<file path="src/rtl/game_pkg.sv">
// Shared definitions for the memory-sequence game blocks.
package game_pkg;

    localparam int PERIOD_W_DEF = 16;
    localparam int CNT_W_DEF    = 4;

    typedef enum logic [1:0] {
        IDLE = 2'd0,
        RUN  = 2'd1,
        DONE = 2'd2
    } burst_state_t;

endpackage

</file>
<file path="src/rtl/tick_prescaler.sv">
// Loadable down-counter that sets the spacing between strobes.
// `pre_zero` flags the cycle before the count reaches zero, so the parent can register its strobe.
module tick_prescaler #(
    parameter int W = 16
) (
    input  logic         clk,
    input  logic         rst,
    input  logic         load,
    input  logic [W-1:0] load_val,
    input  logic         en,
    output logic         zero,
    output logic         pre_zero
);

    logic [W-1:0] cnt;

    always_ff @(posedge clk or negedge rst) begin
        if (!rst)
            cnt <= '0;
        else if (load)
            cnt <= load_val;
        else if (en && cnt != '0)
            cnt <= cnt - 1'b1;
    end

    assign zero     = (cnt == '0);
    assign pre_zero = (cnt == W'(1));

endmodule

</file>
<file path="src/rtl/strobe_burst_gen.sv">
// Issues a burst of N single-cycle strobes spaced P cycles apart, then pulses done.
// All outputs are registered; strobe is set one edge early from the prescaler lookahead.
module strobe_burst_gen
    import game_pkg::*;
#(
    parameter int PERIOD_W = PERIOD_W_DEF,
    parameter int CNT_W    = CNT_W_DEF
) (
    input  logic                clk,
    input  logic                rst,
    input  logic                start,
    input  logic                abort,
    input  logic [PERIOD_W-1:0] period,
    input  logic [CNT_W-1:0]    count,
    output logic                strobe,
    output logic                busy,
    output logic                done
);

    burst_state_t        state;
    logic [PERIOD_W-1:0] p_q;
    logic [CNT_W-1:0]    remaining;
    logic [PERIOD_W-1:0] p_eff;
    logic                accept, last;
    logic                pre_load, pre_en, pre_zero_now, pre_one;
    logic [PERIOD_W-1:0] pre_val;

    assign p_eff  = (period == '0) ? PERIOD_W'(1) : period;
    assign accept = (state != RUN) && start && !abort;
    assign last   = (remaining == CNT_W'(1));

    // Reload only between strobes; the final strobe leaves the prescaler idle.
    assign pre_load = accept || (state == RUN && !abort && pre_zero_now && !last);
    assign pre_val  = accept ? p_eff - 1'b1 : p_q - 1'b1;
    assign pre_en   = (state == RUN) && !abort;

    tick_prescaler #(.W(PERIOD_W)) u_presc (
        .clk      (clk),
        .rst      (rst),
        .load     (pre_load),
        .load_val (pre_val),
        .en       (pre_en),
        .zero     (pre_zero_now),
        .pre_zero (pre_one)
    );

    always_ff @(posedge clk or negedge rst) begin
        if (!rst) begin
            state     <= IDLE;
            p_q       <= '0;
            remaining <= '0;
            strobe    <= 1'b0;
            busy      <= 1'b0;
            done      <= 1'b0;
        end else begin
            strobe <= 1'b0;
            done   <= 1'b0;
            case (state)
                RUN: begin
                    if (abort) begin
                        state <= IDLE;
                        busy  <= 1'b0;
                    end else if (pre_zero_now) begin
                        // This is a strobe cycle: count it off, chain the next one.
                        remaining <= remaining - 1'b1;
                        if (last) begin
                            state <= DONE;
                            busy  <= 1'b0;
                            done  <= 1'b1;
                        end else begin
                            strobe <= (p_q == PERIOD_W'(1));
                        end
                    end else begin
                        strobe <= pre_one;
                    end
                end
                default: begin
                    state <= IDLE;
                    busy  <= 1'b0;
                    if (accept) begin
                        p_q       <= p_eff;
                        remaining <= count;
                        if (count == '0) begin
                            state <= DONE;
                            done  <= 1'b1;
                        end else begin
                            state  <= RUN;
                            busy   <= 1'b1;
                            strobe <= (p_eff == PERIOD_W'(1));
                        end
                    end
                end
            endcase
        end
    end

endmodule
</file>
<file path="config.mk">
export PLATFORM = asap7
export DESIGN_NAME = strobe_burst_gen
export DESIGN_NICKNAME = d
export VERILOG_FILES = /design/src/rtl/game_pkg.sv /design/src/rtl/tick_prescaler.sv /design/src/rtl/strobe_burst_gen.sv
export SDC_FILE = /design/constraint.sdc
export NUM_CORES = 1
export LEC_CHECK = 0
export ABC_AREA = 1
export BUFFER_PORTS_ARGS = -buffer_cell BUFx2_ASAP7_75t_R
export CAP_MARGIN = 20
export CORE_ASPECT_RATIO = 2
export CORE_MARGIN = 1.5
export CORE_UTILIZATION = 55
export CORNER = TC
export CTS_CLUSTER_SIZE = 25
export DETAILED_ROUTE_END_ITERATION = 7
export PLACE_DENSITY = 0.78
export SETUP_SLACK_MARGIN = 20.0
export SLEW_MARGIN = 10
export SYNTH_ARGS = -nofsm -noshare
export SYNTH_HDL_FRONTEND = slang
export SYNTH_SLANG_ARGS = --single-unit
</file>
<file path="constraint.sdc">
# times in ps, capacitances in fF
create_clock -name clk -period 300 [get_ports clk]
set_input_delay 60 -clock clk [delete_from_list [all_inputs] [get_ports clk]]
set_output_delay 60 -clock clk [all_outputs]
set_load 2 [all_outputs]
</file>
==> results.cfg <==
[worst_setup_path]
critPathLaunch = u_presc.cnt[0]
ff2ff_path_depth = 9
startpoint_type = flip-flop
crit_path_top_delay_cell = DFFASRHQNx1
crit_arrival_ps = 342
endpoint_kind = flip-flop
critPathMaxStageDelay_ps = 72
criticalPathCategory = reg2reg
required_ps = 339
cp-endpoint = u_presc.cnt[9]
r2r_start = u_presc.cnt[0]
path_cells = NAND2x2 > NOR2x2 > NAND3x2 > NOR3x2 > NAND3x1 > OAI21x1 > BUFx6f > OA21x2 > AOI21x1
reg2reg_to = u_presc.cnt[9]
cp_max_fo = 7
r2r_slack_ps = -2

[clocking]
ctsHoldBuffers = 0
clkLatencyLatePin_ps = 57
numCtsBuffers = 5
clkTransAtPathRegs_ps = 24
htree_levels = 2
cts_tree = done
cts_buffer_depth = 2
cts.sinks = 40
cts-root-buf = BUFx4

[route]
vias_per_cell = 6.08
wl_mm = 1.05
wl_per_cell_um = 1.68
drc = 0
firstDrtPassIters = 4
drt_iter0_drc = 60
wl_m4_um = 55
ant_nets = 0
vias = 3786
wl_m2_um = 300
route.m3.wl_um = 657

[layout]
finalNonFillerCells = 623
final_util = 0.732
finalInstanceArea_sq_um = 62.5
final_cell_mix = BUFx3 (70), AO21x1 (45), NOR2x1 (44)
final_common_cell = BUFx3
nFillCells = 463
antenna_cells = 0
nets = 551
layout-drive-gt1-share = 0.359
syn_to_final_growth_pct = 28.9

[global_route]
grt_pass1_vias = 3760
overflow = 0
grt_max_degree = 41
grt_first_pass_wirelength_mm = 1.70
track_usage = 0.0858

[pwr]
p_clk_frac = 0.129
power_switching_mw = 0.300
power_mw = 0.770
sw_frac_of_total = 0.390
power_frac_seq = 0.315
p_comb_frac = 0.557
power_density_nw_per_um2 = 12300
p_leak_nw = 47.0
internal-power_mw = 0.470
ir_worst_vdd_mv = 3.31

[place]
io_buffers = 26
place_area_sq_um = 60.0
place_ws_ps = -7.33
gp_congestion = 0.554
place_inst = 601
hpwlAfterDp_um = 823

[floorplanning]
fp.dieH_um = 16.3
die_x_um = 9.64
io_pins = 27
core_area_sq_um = 85.4
die_area_sq_um = 157
rows = 48
start_util = 0.568

[timing]
setup_viol = 11
max_freq_mhz = 3310
rsz0062_at_grt = true
maxSlewHeadroom = 0.380
slew_viol_final = 0
layout_setup_ws_ps = -2.31
period_needed_ps = 302
timing.final.crit_share = 1.01
totalNegativeSetupSlack_ps = -14.7
whs_ps = 24.4
worst_pin_slew_ps = 198
hold_viol = 0
finalClockSkew_ps = 3.54

[synth]
yosys_warnings = 1
ys_seq_area_frac = 0.313
synth_cells = 386
yosysTopAreaCellShare = 0.313
synth_top_area_cell = DFFASRHQNx1
ys_async_sr_fraction = 1.00
syn_area_sq_um = 48.5
synth_ff_type = DFFASRHQNx1
synth_area_leaders = DFFASRHQNx1 (31%), AO21x1 (8.1%), NOR2x1 (8.1%)
ys_types = 33
ys_ff_latch = 40
syn_area_per_cell_sq_um = 0.126

[hold_path]
worstHoldPathType = in2reg

[run_status]
status = finished, violations left
violations = setup timing

[job]
cap_violations = 0
repair_timing:
item                                    CTS  global route
cloned                                    2             0
pin swaps                                 6             5
gates resized for setup                  11             0
endpoints found under the setup margin   22            22
setup buffers                             5             8
sequential cells by signal, summed over array words and instances, names as in the netlist:
register     count
p_q             16
strobe           1
done             1
remaining        4
u_presc.cnt     16
state            2
cell type report:
class	count	area, sq um	share of cell area
flip-flops and latches	40	15.2	0.243
well taps	96	2.80	0.0448
inverters	43	1.95	0.0313
tie cells	40	1.75	0.0280
multi-input cells	291	30.6	0.490
repair buffers	106	9.46	0.151
clock buffers	7	0.787	0.0126
worst min path at each step:
stage	slack, ps	cells past startpoint	from	endpoint
global placement	67	3	u_presc.cnt[10]	u_presc.cnt[10]
detailed placement	69	3	u_presc.cnt[10]	u_presc.cnt[10]
CTS	24	2	period[15]	p_q[15]
finish	24	2	period[15]	p_q[15]
floorplan	39	0	rst	done
global route	23	2	period[15]	p_q[15]
power by group through the flow:
| stage | sequential [mW] | clock [mW] | combinational, mW |
|---|---|---|---|
| 3_3_place_gp | 0.245 | 0 | 0.399 |
| 5_1_grt | 0.246 | 0.105 | 0.446 |
| 3_5_place_dp | 0.247 | 0 | 0.404 |
| 2_1_floorplan | 0.253 | 0 | 0.301 |
| 4_1_cts | 0.242 | 0.100 | 0.416 |
| 6_report | 0.242 | 0.0990 | 0.429 |
routing by layer:
layer / track usage / part of all wire / vias up
M7: 0 / 0 / -
M6: 0 / 0 / 0
M5: 0.0250 / 0.031 / 0
M4: 0.0142 / 0.053 / 25
M3: 0.220 / 0.63 / 160
M2: 0.145 / 0.29 / 2092
M1: - / - / 1509
synthesized netlist by cell type, types with 2 or more instances:
library cell,instances
AND4x1,3
NAND2x1,42
NOR2x1,45
BUFx6f,3
OAI21x1,28
AND2x2,28
AND5x1,4
OA21x2,12
NAND3x1,5
INVx1,42
DFFASRHQNx1,40
XOR2x2,15
OR3x1,11
NAND3x2,2
BUFx2,6
XNOR2x2,3
NAND2x2,2
NOR3x1,4
AO21x1,45
OAI22x1,2
NOR2x2,2
AND3x1,11
AOI21x1,21
kinds of logic after synthesis:
family                 Yosys count  synth area share
flip-flops                      40             0.313
other                            1          0.000902
XOR/XNOR                        18            0.0595
buffers and inverters           54            0.0616
AO/OA/AOI/OAI                  111             0.238
AND/OR/NAND/NOR                162             0.327
critical path: cells and delay by family, from the launching register on:
family / cells / cell delay (ps)
and+or+nand+nor: 5 / 116
DFF: 1 / 72
AOI/OAI and AO/OA: 3 / 64
buffers and inverters: 1 / 30
Note: power is estimated with default switching activity, not from simulation.
